$ cat src/rtl/ccff_loader.sv
// Configuration-chain loader: serialises host words MSB-first onto ccff_head with a
// per-cycle shift enable, and optionally checks ccff_tail against a resent stream.
module ccff_loader #(
  parameter int WORD_WIDTH   = 8,
  parameter int CHAIN_LENGTH = 12,
  parameter int CNT_WIDTH    = $clog2(CHAIN_LENGTH + 1)
) (
  input  logic                  prog_clk,
  input  logic                  prog_reset,
  input  logic                  start,
  input  logic                  verify,
  input  logic [WORD_WIDTH-1:0] word_in,
  input  logic                  word_valid,
  output logic                  word_ready,
  output logic                  ccff_head,
  output logic                  prog_clk_en,
  input  logic                  ccff_tail,
  output logic                  busy,
  output logic                  done,
  output logic                  error
);

  localparam int SC_WIDTH = $clog2(WORD_WIDTH + 1);

  typedef enum logic [1:0] {
    IDLE,
    LOAD,
    DONE
  } state_t;

  state_t                state, state_next;
  logic [WORD_WIDTH-1:0] sr, sr_next;
  logic [SC_WIDTH-1:0]   sr_cnt, sr_cnt_next;
  logic [CNT_WIDTH-1:0]  bits_left, bits_left_next;
  logic                  vmode, vmode_next;
  logic                  error_next;
  logic                  head_next;
  logic                  en_next;
  logic                  accept;
  logic                  shift;
  int unsigned           avail;

  assign busy = (state == LOAD);
  assign done = (state == DONE);

  always_comb begin
    word_ready     = (state == LOAD) && (sr_cnt <= SC_WIDTH'(1)) &&
                     (32'(bits_left) > 32'(sr_cnt));
    accept         = word_ready && word_valid;
    shift          = (state == LOAD) && (bits_left != '0) && ((sr_cnt != '0) || accept);
    state_next     = state;
    sr_next        = sr;
    sr_cnt_next    = sr_cnt;
    bits_left_next = bits_left;
    vmode_next     = vmode;
    error_next     = error;
    head_next      = ccff_head;
    en_next        = 1'b0;
    avail          = 0;

    // Compare at the edge that clocks the chain, using the bit currently presented.
    if (vmode && prog_clk_en && (ccff_tail != ccff_head))
      error_next = 1'b1;

    case (state)
      IDLE, DONE: begin
        if (start) begin
          state_next     = LOAD;
          bits_left_next = CNT_WIDTH'(CHAIN_LENGTH);
          sr_cnt_next    = '0;
          vmode_next     = verify;
          error_next     = 1'b0;
        end
      end
      LOAD: begin
        if (bits_left == '0) begin
          state_next = DONE;
        end else if (shift) begin
          en_next        = 1'b1;
          bits_left_next = bits_left - CNT_WIDTH'(1);
          if (sr_cnt == '0) begin
            // Empty holding register: the new word's MSB goes straight out this edge,
            // so a stalled host costs no extra cycle once it resumes.
            head_next = word_in[WORD_WIDTH-1];
            sr_next   = WORD_WIDTH'({word_in, 1'b0});
            avail     = (32'(bits_left) < 32'(WORD_WIDTH)) ? 32'(bits_left) - 1
                                                           : 32'(WORD_WIDTH) - 1;
          end else begin
            head_next = sr[WORD_WIDTH-1];
            if (accept) begin
              sr_next = word_in;
              avail   = (32'(bits_left) - 1 < 32'(WORD_WIDTH)) ? 32'(bits_left) - 1
                                                                : 32'(WORD_WIDTH);
            end else begin
              sr_next = WORD_WIDTH'({sr, 1'b0});
              avail   = 32'(sr_cnt) - 1;
            end
          end
          sr_cnt_next = SC_WIDTH'(avail);
        end
      end
      default: state_next = IDLE;
    endcase
  end

  always_ff @(posedge prog_clk) begin
    if (prog_reset) begin
      state       <= IDLE;
      sr          <= '0;
      sr_cnt      <= '0;
      bits_left   <= '0;
      vmode       <= 1'b0;
      error       <= 1'b0;
      ccff_head   <= 1'b0;
      prog_clk_en <= 1'b0;
    end else begin
      state       <= state_next;
      sr          <= sr_next;
      sr_cnt      <= sr_cnt_next;
      bits_left   <= bits_left_next;
      vmode       <= vmode_next;
      error       <= error_next;
      ccff_head   <= head_next;
      prog_clk_en <= en_next;
    end
  end

endmodule
$ cat config.mk
export PLATFORM = asap7
export DESIGN_NAME = ccff_loader
export DESIGN_NICKNAME = d
export VERILOG_FILES = /design/src/rtl/ccff_loader.sv
export SDC_FILE = /design/constraint.sdc
export NUM_CORES = 1
export LEC_CHECK = 0
export ABC_AREA = 1
export BUFFER_PORTS_ARGS = -buffer_cell BUFx2_ASAP7_75t_R
export CAP_MARGIN = 30
export CORE_UTILIZATION = 34
export CORNER = TC
export DETAILED_ROUTE_END_ITERATION = 8
export GPL_ROUTABILITY_DRIVEN = 0
export PLACE_DENSITY = 0.56
export SETUP_SLACK_MARGIN = 50.0
export SYNTH_ARGS = -nofsm -noshare
export SYNTH_HDL_FRONTEND = slang
export SYNTH_SLANG_ARGS = --single-unit
$ cat constraint.sdc
# times in ps, capacitances in fF
create_clock -name prog_clk -period 370 [get_ports prog_clk]
set_input_delay 92.5 -clock prog_clk [delete_from_list [all_inputs] [get_ports prog_clk]]
set_output_delay 92.5 -clock prog_clk [all_outputs]
set_load 5 [all_outputs]
==> impl_metrics.env, run 1 <==
export IMPL_cp_common_cell="BUFx3"
export IMPL_first_iter_violations=19
export IMPL_fmax_mhz=3095
export IMPL_grt_max_degree=18
export IMPL_cpLargestDelayFamily="flip-flops"
export IMPL_grt_usage_pct=5.514
export IMPL_crit_buf_inv=3
export IMPL_period_share_pct=87.32
export IMPL_ff2ff_setup_slack_ps=68
export IMPL_crit_reg2reg_launch="sr_cnt[2]$_SDFFE_PP0P_"
export IMPL_reg2reg_to="sr[2]$_SDFFE_PP0P_"
export IMPL_syn_nets=201
export IMPL_total_power_uw=207.0
export IMPL_via_per_inst=5.852
export IMPL_drive_above_1_share_pct=34.67
export IMPL_ant_nets=0
export IMPL_max_slew_margin_pct=73.32
export IMPL_die_area_sq_um=102.6
export IMPL_grt_overflow_total=0
export IMPL_grt_setup_unrepaired="yes"
export IMPL_ys_ff_latch=22
export IMPL_htree_levels=1
export IMPL_yosys_warnings=1
export IMPL_clock_path_buffers=2
export IMPL_hold_start="verify"
export IMPL_avgSynthCellArea_sq_um=0.1201
export IMPL_seq_area_frac_synth_pct=28.55
export IMPL_syn_area_sq_um=22.47
export IMPL_hold_violations=0
export IMPL_grt_use_m2_pct=12.57
export IMPL_post_route_min_period_ps=323.1
export IMPL_multi_input_area_sq_um=13.78
export IMPL_fin_nets=240
export IMPL_path_clk_slew_ps=43
export IMPL_arrival_ps=231
export IMPL_crit_chain="BUFx3 -> NAND2x2 -> NOR3x1 -> OAI21x1 -> INVx1 -> BUFx3"
export IMPL_cts_hold_buf=0
export IMPL_first_pass_iters=3
export IMPL_cts_tree="done"
export IMPL_drv_cap=0
export IMPL_grt_use_m4_pct=1.176
export IMPL_critPathSlowestCell="DFFHQNx1"
export IMPL_worstHoldPathCells=2
export IMPL_required_ps=278
export IMPL_n_antenna_cell=0
export IMPL_fin_worst_skew_ps=4.664
export IMPL_core_area_sq_um=63.42
export IMPL_crit_path_start_kind="flip-flop"
export IMPL_worst_setup_path_type="reg2out"
export IMPL_syn2layout_area_growth_pct=20.57
export IMPL_netlist_instances=187
export IMPL_grt_pass1_vias=1590
export IMPL_ys_types=28
export IMPL_initial_core_util_pct=35.43
export IMPL_die_w_um=10.13
export IMPL_die_h_um=10.13
export IMPL_grt_pass1_wl_um=717
export IMPL_grtUsagem3_pct=11.33
export IMPL_crit_fanout=3
export IMPL_finish_utilization_pct=42.71
export IMPL_busiest_layer="M2"
export IMPL_status="complete, no violations"
export IMPL_hp_class="in2reg"
export IMPL_worst_pin_slew_ps=85.36
export IMPL_hold_path_end="vmode$_SDFFE_PP0P_"
export IMPL_cts_sinks=22
export IMPL_row_count=29
export IMPL_io_buffers=19
export IMPL_dp_hpwl_um=317
export IMPL_ff2ff_path_depth=9
export IMPL_tns_ps=0
export IMPL_ios=20
export IMPL_fill_cells=352
export IMPL_cts_root_buf="BUFx2"
export IMPL_setup_viol_count_final=0
export IMPL_cp_slowest_stage_delay_ps=70
export IMPL_wl_per_cell_um=1.509
export IMPL_clk_latency_ps=49
export IMPL_final_max_slew_violation_count=0
export IMPL_routed_wl_um=427
export IMPL_power_density_mw_per_mm2=7641
export IMPL_peakVddDrop_v=0.001542
export IMPL_vias=1656
export IMPL_p_leak_nw=25.29
export IMPL_drcViolationCount=0
export IMPL_critPathCaptureType="output port"
export IMPL_regArea_sq_um=6.430
export IMPL_numCtsBuffers=3
repair_timing:
action | CTS | global route
cloned | 0 | 0
setup buffers | 13 | 5
endpoints found under the setup margin | 6 | 14
pin swaps | 2 | 1
gates resized for setup | 6 | 2
worst register-to-register path, stage by stage, from the launching register on:
cell and delay [ps]:
DFFHQNx1 70, BUFx3 28, NAND2x2 11, NOR3x1 20
OAI21x1 18, BUFx3 23, NOR2x2 38, NOR2x2 37
AO21x1 32, AOI21x1 13
how the worst max path moves through the flow:
stage,end,from,depth (start not counted)
floorplan,sr[7]$_SDFFE_PP0P_,sr_cnt[2]$_SDFFE_PP0P_,9
global placement,sr[2]$_SDFFE_PP0P_,sr_cnt[2]$_SDFFE_PP0P_,9
detailed placement,sr[2]$_SDFFE_PP0P_,sr_cnt[2]$_SDFFE_PP0P_,9
CTS,word_ready,sr_cnt[2]$_SDFFE_PP0P_,6
global route,word_ready,sr_cnt[2]$_SDFFE_PP0P_,6
finish,word_ready,sr_cnt[2]$_SDFFE_PP0P_,6
flip-flops by register name, summed over array words and instances, names as in the netlist:
| signal | flops |
|---|---|
| bits_left | 4 |
| sr_cnt | 4 |
| error | 1 |
| vmode | 1 |
| sr | 8 |
| state | 2 |
| ccff_head | 1 |
| prog_clk_en | 1 |
where the power goes:
group / internal [mW] / switching [mW]
sequential: 0.0789 / 0.00473
combinational: 0.0367 / 0.0535
clock: 0.00960 / 0.0235
total: 0.125 / 0.0817
area by class of cell:
cell class | instances | area share [%]
Multi-Input combinational cell | 128 | 50.86
Sequential cell | 22 | 23.74
Timing Repair Buffer | 43 | 13.02
Tap cell | 58 | 6.243
Inverter | 28 | 5.059
Clock buffer | 3 | 0.8073
Clock inverter | 1 | 0.2691
cells by family after synthesis:
family	Yosys count	synth area share (%)
and+or+nand+nor	62	28.03
AOI/OAI and AO/OA	63	30.63
xor gates and xnor gates	3	2.141
buffers and inverters	37	10.64
DFF	22	28.55
synthesized netlist by cell type:
| cell | n | area, sq um |
|---|---|---|
| DFFHQNx1 | 22 | 6.415 |
| BUFx12f | 1 | 0.2624 |
| AO21x1 | 14 | 1.225 |
| AO221x1 | 1 | 0.1458 |
| BUFx3 | 2 | 0.1750 |
| AND2x4 | 1 | 0.1458 |
| BUFx6f | 2 | 0.2916 |
| AND2x2 | 4 | 0.3499 |
| NAND3x1 | 3 | 0.4811 |
| XOR2x2 | 2 | 0.3208 |
| NAND2x1 | 17 | 1.487 |
| BUFx2 | 3 | 0.2187 |
| OR3x1 | 2 | 0.1750 |
| OA211x2 | 1 | 0.1166 |
| INVx6 | 1 | 0.1166 |
| NOR2x2 | 4 | 0.5832 |
| NAND2x2 | 3 | 0.4374 |
| INVx2 | 2 | 0.1166 |
| XNOR2x2 | 1 | 0.1604 |
| OA21x2 | 6 | 0.6124 |
| AOI21x1 | 18 | 2.100 |
| INVx1 | 25 | 1.094 |
| AND3x1 | 5 | 0.4374 |
| OAI21x1 | 23 | 2.683 |
| BUFx4f | 1 | 0.1166 |
| OR4x1 | 3 | 0.3062 |
| NOR2x1 | 18 | 1.575 |
| NOR3x1 | 2 | 0.3208 |
cells in the final DEF (no fill, tap or decap):
cell type,count
OR3x1,2
BUFx4f,1
INVx3,1
OA21x2,6
XNOR2x2,1
AO221x1,1
AOI21x1,18
BUFx2,21
NAND2x1,16
NAND3x1,3
AND3x1,5
OA211x2,1
NAND2x2,4
INVx1,22
NOR2x2,5
AND2x4,1
OAI21x1,23
BUFx3,24
AO21x1,14
NOR3x1,2
INVx2,5
AND2x2,4
DFFHQNx1,21
NOR2x1,17
DFFHQNx2,1
OR4x1,3
XOR2x2,2
INVx6,1
routing by layer:
metal | vias up | share of wire, % | wire [um]
M4 | 11 | 5.6 | 24
M7 | - | 0 | 0
M2 | 903 | 42 | 181
M3 | 59 | 49 | 209
M5 | 0 | 2.8 | 12
M1 | 683 | - | -
M6 | 0 | 0 | 0
stage by stage:
step / worst slack (ps) / cells / hold WS [ps] / cell area (sq um)
after floorplan: 87.72 / 187 / 61.55 / 22.47
after global placement: 47.11 / 261 / 64.21 / 25.00
after detailed placement: 48.42 / 261 / 64.15 / 25.00
after CTS: 47.89 / 278 / 57.82 / 26.56
after global routing: 35.08 / 283 / 56.51 / 27.09
final: 46.92 / 283 / 57.83 / 27.09
Note: power is estimated with default switching activity, not from simulation.
==> inputs of run 2 (changes only) <==
--- a/config.mk
+++ b/config.mk
@@ -13,7 +13,6 @@
 export DETAILED_ROUTE_END_ITERATION = 8
 export GPL_ROUTABILITY_DRIVEN = 0
 export PLACE_DENSITY = 0.56
-export SETUP_SLACK_MARGIN = 50.0
 export SYNTH_ARGS = -nofsm -noshare
 export SYNTH_HDL_FRONTEND = slang
 export SYNTH_SLANG_ARGS = --single-unit
==> constraint.sdc (replaced) <==
# times in ps, capacitances in fF
create_clock -name prog_clk -period 410 [get_ports prog_clk]
set_input_delay 102.5 -clock prog_clk [delete_from_list [all_inputs] [get_ports prog_clk]]
set_output_delay 102.5 -clock prog_clk [all_outputs]
set_load 5 [all_outputs]
==> run 2 against run 1 <==
Effect of this change:
- worst hold slack better by 4.8 ps
- largest power group is now sequential cells
- sequential power shrank 7.6%
- global-route usage decreased by 0.44 points
- combinational power shrank 24%
- critical path type unchanged
- die area did not move
- non-clock buffer count shrank 22
- via count is 11% lower
- final area down 7.9%
==> impl_metrics.env, run 2 (synthesized netlist as in run 1, its figures left out) <==
export IMPL_status="complete, no violations"
export IMPL_cp_slowest_stage_delay_ps=75
export IMPL_post_route_min_period_ps=371.7
export IMPL_crit_fanout=4
export IMPL_htree_levels=1
export IMPL_cp_common_cell="INVx1"
export IMPL_largestRegisters="sr: 8 flops, bits_left: 4 flops, sr_cnt: 4 flops"
export IMPL_path_clk_slew_ps=42
export IMPL_die_w_um=10.13
export IMPL_numCtsBuffers=3
export IMPL_crit_buf_inv=4
export IMPL_placed_area_sq_um=24.65
export IMPL_cts_sinks=22
export IMPL_layout_commonest_cell="INVx1"
export IMPL_row_count=29
export IMPL_place_inst=257
export IMPL_ios=20
export IMPL_fin_nets=218
export IMPL_postCtsSetupBuffers=0
export IMPL_max_slew_margin_pct=72.28
export IMPL_setup_viol_count_final=0
export IMPL_top_register="sr"
export IMPL_critPathSlowestCell="DFFHQNx1"
export IMPL_via_per_inst=5.621
export IMPL_p_leak_nw=21.06
export IMPL_clock_path_buffers=2
export IMPL_layoutNonFillerInstCount=261
export IMPL_wl_m3_um=182
export IMPL_multi_input_area_sq_um=13.66
export IMPL_tns_ps=0
export IMPL_grt_usage_pct=5.071
export IMPL_hold_violations=0
export IMPL_worst_setup_path_type="reg2out"
export IMPL_fin_worst_skew_ps=5.628
export IMPL_wl_per_cell_um=1.467
export IMPL_largest_reg_flops=8
export IMPL_io_buffers=19
export IMPL_first_pass_iters=3
export IMPL_drv_cap=0
export IMPL_first_iter_violations=51
export IMPL_crit_path_start_kind="flip-flop"
export IMPL_final_max_slew_violation_count=0
export IMPL_core_area_sq_um=63.42
export IMPL_cpLargestDelayFamily="buffers and inverters"
export IMPL_total_power_uw=175.6
export IMPL_regArea_sq_um=6.415
export IMPL_clk_latency_ps=50
export IMPL_crit_chain="INVx1 -> NOR2x1 -> NOR2x1 -> INVx1 -> OAI21x1 -> INVx1 -> BUFx2"
export IMPL_vias=1467
export IMPL_power_density_mw_per_mm2=7037
export IMPL_grt_pass1_wl_um=654
export IMPL_drive_above_1_share_pct=24.63
export IMPL_hp_class="reg2reg"
export IMPL_wl_m2_um=168
export IMPL_cts_tree="done"
export IMPL_ctsResizeCount=0
export IMPL_cts_hold_buf=0
export IMPL_grt_max_degree=18
export IMPL_required_ps=308
export IMPL_finish_utilization_pct=39.33
export IMPL_syn2layout_area_growth_pct=11.03
export IMPL_initial_core_util_pct=35.43
export IMPL_die_h_um=10.13
export IMPL_period_share_pct=90.67
export IMPL_worst_pin_slew_ps=88.69
export IMPL_die_area_sq_um=102.6
export IMPL_peakVddDrop_v=0.001827
export IMPL_fill_cells=347
export IMPL_grt_setup_unrepaired="no"
export IMPL_grt_overflow_total=0
export IMPL_fmax_mhz=2690
export IMPL_wl_m4_um=22
export IMPL_cts_root_buf="BUFx2"
export IMPL_final_cell_area_sq_um=24.95
export IMPL_arrival_ps=269
export IMPL_n_antenna_cell=0
export IMPL_drcViolationCount=0
export IMPL_grt_pass1_vias=1400
export IMPL_ant_nets=0
export IMPL_final_cell_mix="INVx1 (25), OAI21x1 (23), DFFHQNx1 (22), BUFx2 (22)"
export IMPL_dp_hpwl_um=306.6
export IMPL_critPathCaptureType="output port"
export IMPL_routed_wl_um=383
run 2: area by class of cell:
cell class / instances / area share, %
inverter: 28 / 5.319
sequential: 22 / 25.72
tap: 58 / 6.780
clock buffer: 3 / 0.8767
timing repair buffer: 21 / 6.254
clock inverter: 1 / 0.2922
multi-input combinational: 128 / 54.76
run 2: per-stage QoR:
stage	hold slack (ps)	setup slack, ps
floorplan	61.55	122.2
finish	62.64	38.27
CTS	63.12	36.20
global placement	63.75	80.26
detailed placement	64.66	74.31
global route	64.68	26.01
run 2: per-layer routing:
layer / track usage [%] / up-vias / share of wire, %
M7: 0 / - / 0
M6: 0 / 0 / 0
M5: 1.691 / 0 / 2.6
M4: 1.541 / 12 / 5.7
M3: 9.614 / 44 / 48
M2: 11.87 / 772 / 44
M1: - / 639 / -
run 2: worst paths after layout:
path / start / end / slack (ps) / cells past startpoint
max: sr_cnt[2]$_SDFFE_PP0P_ / word_ready / 38 / 7
min: sr[7]$_SDFFE_PP0P_ / sr[7]$_SDFFE_PP0P_ / 63 / 2
max reg2reg: bits_left[0]$_SDFFE_PP0P_ / sr_cnt[0]$_SDFFE_PP0P_ / 71 / 9
min reg2reg: sr[7]$_SDFFE_PP0P_ / sr[7]$_SDFFE_PP0P_ / 63 / 2
run 2: where the power goes:
group,internal [mW],switching (mW)
registers,0.0712,0.00616
clock network,0.00864,0.0208
logic,0.0253,0.0435
run 2: worst reg2reg max path, delay by kind of cell (launching register included):
kind	cells	stage delay (ps)
AND/OR/NAND/NOR	6	196
flip-flops	1	84
AO/OA/AOI/OAI	2	46
buffers and inverters	1	13
==> inputs of run 3 (changes only) <==
--- a/config.mk
+++ b/config.mk
@@ -10,6 +10,7 @@
 export CAP_MARGIN = 30
 export CORE_UTILIZATION = 34
 export CORNER = TC
+export CTS_BUF_LIST = BUFx8_ASAP7_75t_R
 export DETAILED_ROUTE_END_ITERATION = 8
 export GPL_ROUTABILITY_DRIVEN = 0
 export PLACE_DENSITY = 0.56
==> run 3 against run 2 <==
Effect of this change:
- sequential share of layout area fell by 0.31 points
- largest cell class unchanged
- non-clock buffer count did not move
- critical endpoint unchanged
- final area rose by 1.2%
- clock-buffer cell count is the same
==> impl_metrics.env, run 3 (synthesized netlist as in run 1, its figures left out) <==
export IMPL_ctsResizeCount=0
export IMPL_dp_hpwl_um=306.6
export IMPL_crit_path_start_kind="flip-flop"
export IMPL_die_h_um=10.13
export IMPL_hp_class="reg2reg"
export IMPL_drcViolationCount=0
export IMPL_hold_path_end="bits_left[2]$_SDFFE_PP0P_"
export IMPL_ff2ff_setup_slack_ps=70
export IMPL_status="complete, no violations"
export IMPL_top_register="sr"
export IMPL_via_per_inst=5.602
export IMPL_cts_tree="done"
export IMPL_tns_ps=0
export IMPL_largestRegisters="sr: 8 flops, bits_left: 4 flops, sr_cnt: 4 flops"
export IMPL_path_clk_slew_ps=17
export IMPL_power_density_mw_per_mm2=7693
export IMPL_worst_pin_slew_ps=88.95
export IMPL_critPathCaptureType="output port"
export IMPL_fmax_mhz=2773
export IMPL_ios=20
export IMPL_reg2reg_to="sr_cnt[0]$_SDFFE_PP0P_"
export IMPL_clock_path_buffers=2
export IMPL_required_ps=308
export IMPL_holdWs_ps=64.43
export IMPL_cts_sinks=22
export IMPL_grt_max_degree=18
export IMPL_drive_above_1_share_pct=24.63
export IMPL_first_iter_violations=55
export IMPL_grt_pass1_vias=1405
export IMPL_fin_worst_skew_ps=2.076
export IMPL_fin_nets=218
export IMPL_max_slew_margin_pct=72.20
export IMPL_postCtsSetupBuffers=0
export IMPL_post_route_min_period_ps=360.6
export IMPL_timing_final_ws_setup_ps=49.39
export IMPL_arrival_ps=258
export IMPL_crit_fanout=4
export IMPL_worstHoldPathCells=1
export IMPL_crit_reg2reg_launch="bits_left[0]$_SDFFE_PP0P_"
export IMPL_numCtsBuffers=3
export IMPL_core_area_sq_um=63.42
export IMPL_io_buffers=19
export IMPL_cts_root_buf="BUFx8"
export IMPL_grt_usage_pct=5.050
export IMPL_syn2layout_area_growth_pct=12.39
export IMPL_cts_hold_buf=0
export IMPL_final_cell_mix="INVx1 (25), OAI21x1 (23), DFFHQNx1 (22)"
export IMPL_htree_levels=1
export IMPL_n_antenna_cell=0
export IMPL_hold_start="bits_left[2]$_SDFFE_PP0P_"
export IMPL_period_share_pct=87.95
export IMPL_hold_violations=0
export IMPL_grt_setup_unrepaired="no"
export IMPL_largest_reg_flops=8
export IMPL_grt_pass1_wl_um=653
export IMPL_ff2ff_path_depth=9
export IMPL_ant_nets=0
export IMPL_layout_commonest_cell="INVx1"
export IMPL_row_count=29
export IMPL_initial_core_util_pct=35.43
export IMPL_die_area_sq_um=102.6
export IMPL_drv_cap=0
export IMPL_wl_per_cell_um=1.479
export IMPL_vias=1462
export IMPL_routed_wl_um=386
export IMPL_die_w_um=10.13
export IMPL_grt_overflow_total=0
export IMPL_final_max_slew_violation_count=0
export IMPL_setup_viol_count_final=0
export IMPL_first_pass_iters=2
export IMPL_peakVddDrop_v=0.002334
export IMPL_p_leak_nw=21.57
export IMPL_clk_latency_ps=46
export IMPL_pre_cts_ws_ps=74.31
export IMPL_worst_setup_path_type="reg2out"
[run 3: cell types whose count changed in the layout (fill, tap and decap cells not counted)]
cell,previous run,this run
BUFx2,22,19
BUFx8,0,3
[run 3: cell type report]
| cell class | count | area, sq um |
|---|---|---|
| fill | 343 | 38.17 |
| tap | 58 | 1.691 |
| sequential | 22 | 6.415 |
| clock buffer | 3 | 0.5249 |
| inverter | 28 | 1.327 |
| multi-input combinational | 128 | 13.66 |
| timing repair buffer | 21 | 1.560 |
| clock inverter | 1 | 0.07290 |
[run 3: how the worst max path moves through the flow]
stage	slack, ps	start	endpoint	cells after the start
after CTS	48	sr_cnt[2]$_SDFFE_PP0P_	word_ready	7
final	49	sr_cnt[2]$_SDFFE_PP0P_	word_ready	7
after floorplan	122	sr_cnt[2]$_SDFFE_PP0P_	word_ready	6
after global routing	39	sr_cnt[2]$_SDFFE_PP0P_	word_ready	7
after global placement	80	bits_left[0]$_SDFFE_PP0P_	sr_cnt[3]$_SDFFE_PP0P_	9
after detailed placement	74	bits_left[0]$_SDFFE_PP0P_	sr_cnt[0]$_SDFFE_PP0P_	9
[run 3: routing by layer]
layer  up-vias  track usage [%]  wire length (um)
M1         639                -                 -
M2         774            11.72               167
M3          40            9.739               187
M4           9            1.541                22
M5           0            1.564                 9
M6           0                0                 0
M7           -                0                 0
[run 3: critical path: stages, from the launching register on]
cell and delay [ps]:
DFFHQNx1 68, INVx1 34, NOR2x1 19, NOR2x1 17, INVx1 12, OAI21x1 21, INVx1 11, BUFx2 28
[run 3: metrics by stage]
step / total power [mW] / cell area [sq um] / util, % / std cells
after floorplan: 0.1432 / 22.47 / - / 187
after global placement: 0.1499 / 24.65 / 38.87 / 257
after detailed placement: 0.1495 / 24.65 / 38.87 / 257
after CTS: 0.1957 / 25.25 / 39.82 / 261
after global routing: 0.2011 / 25.25 / 39.82 / 261
final: 0.1943 / 25.25 / 39.82 / 261
[run 3: power breakdown]
part	total, mW	switching, mW	internal, mW
sequential	0.0781	0.00617	0.0719
clock	0.0473	0.0213	0.0260
combinational	0.0689	0.0436	0.0253
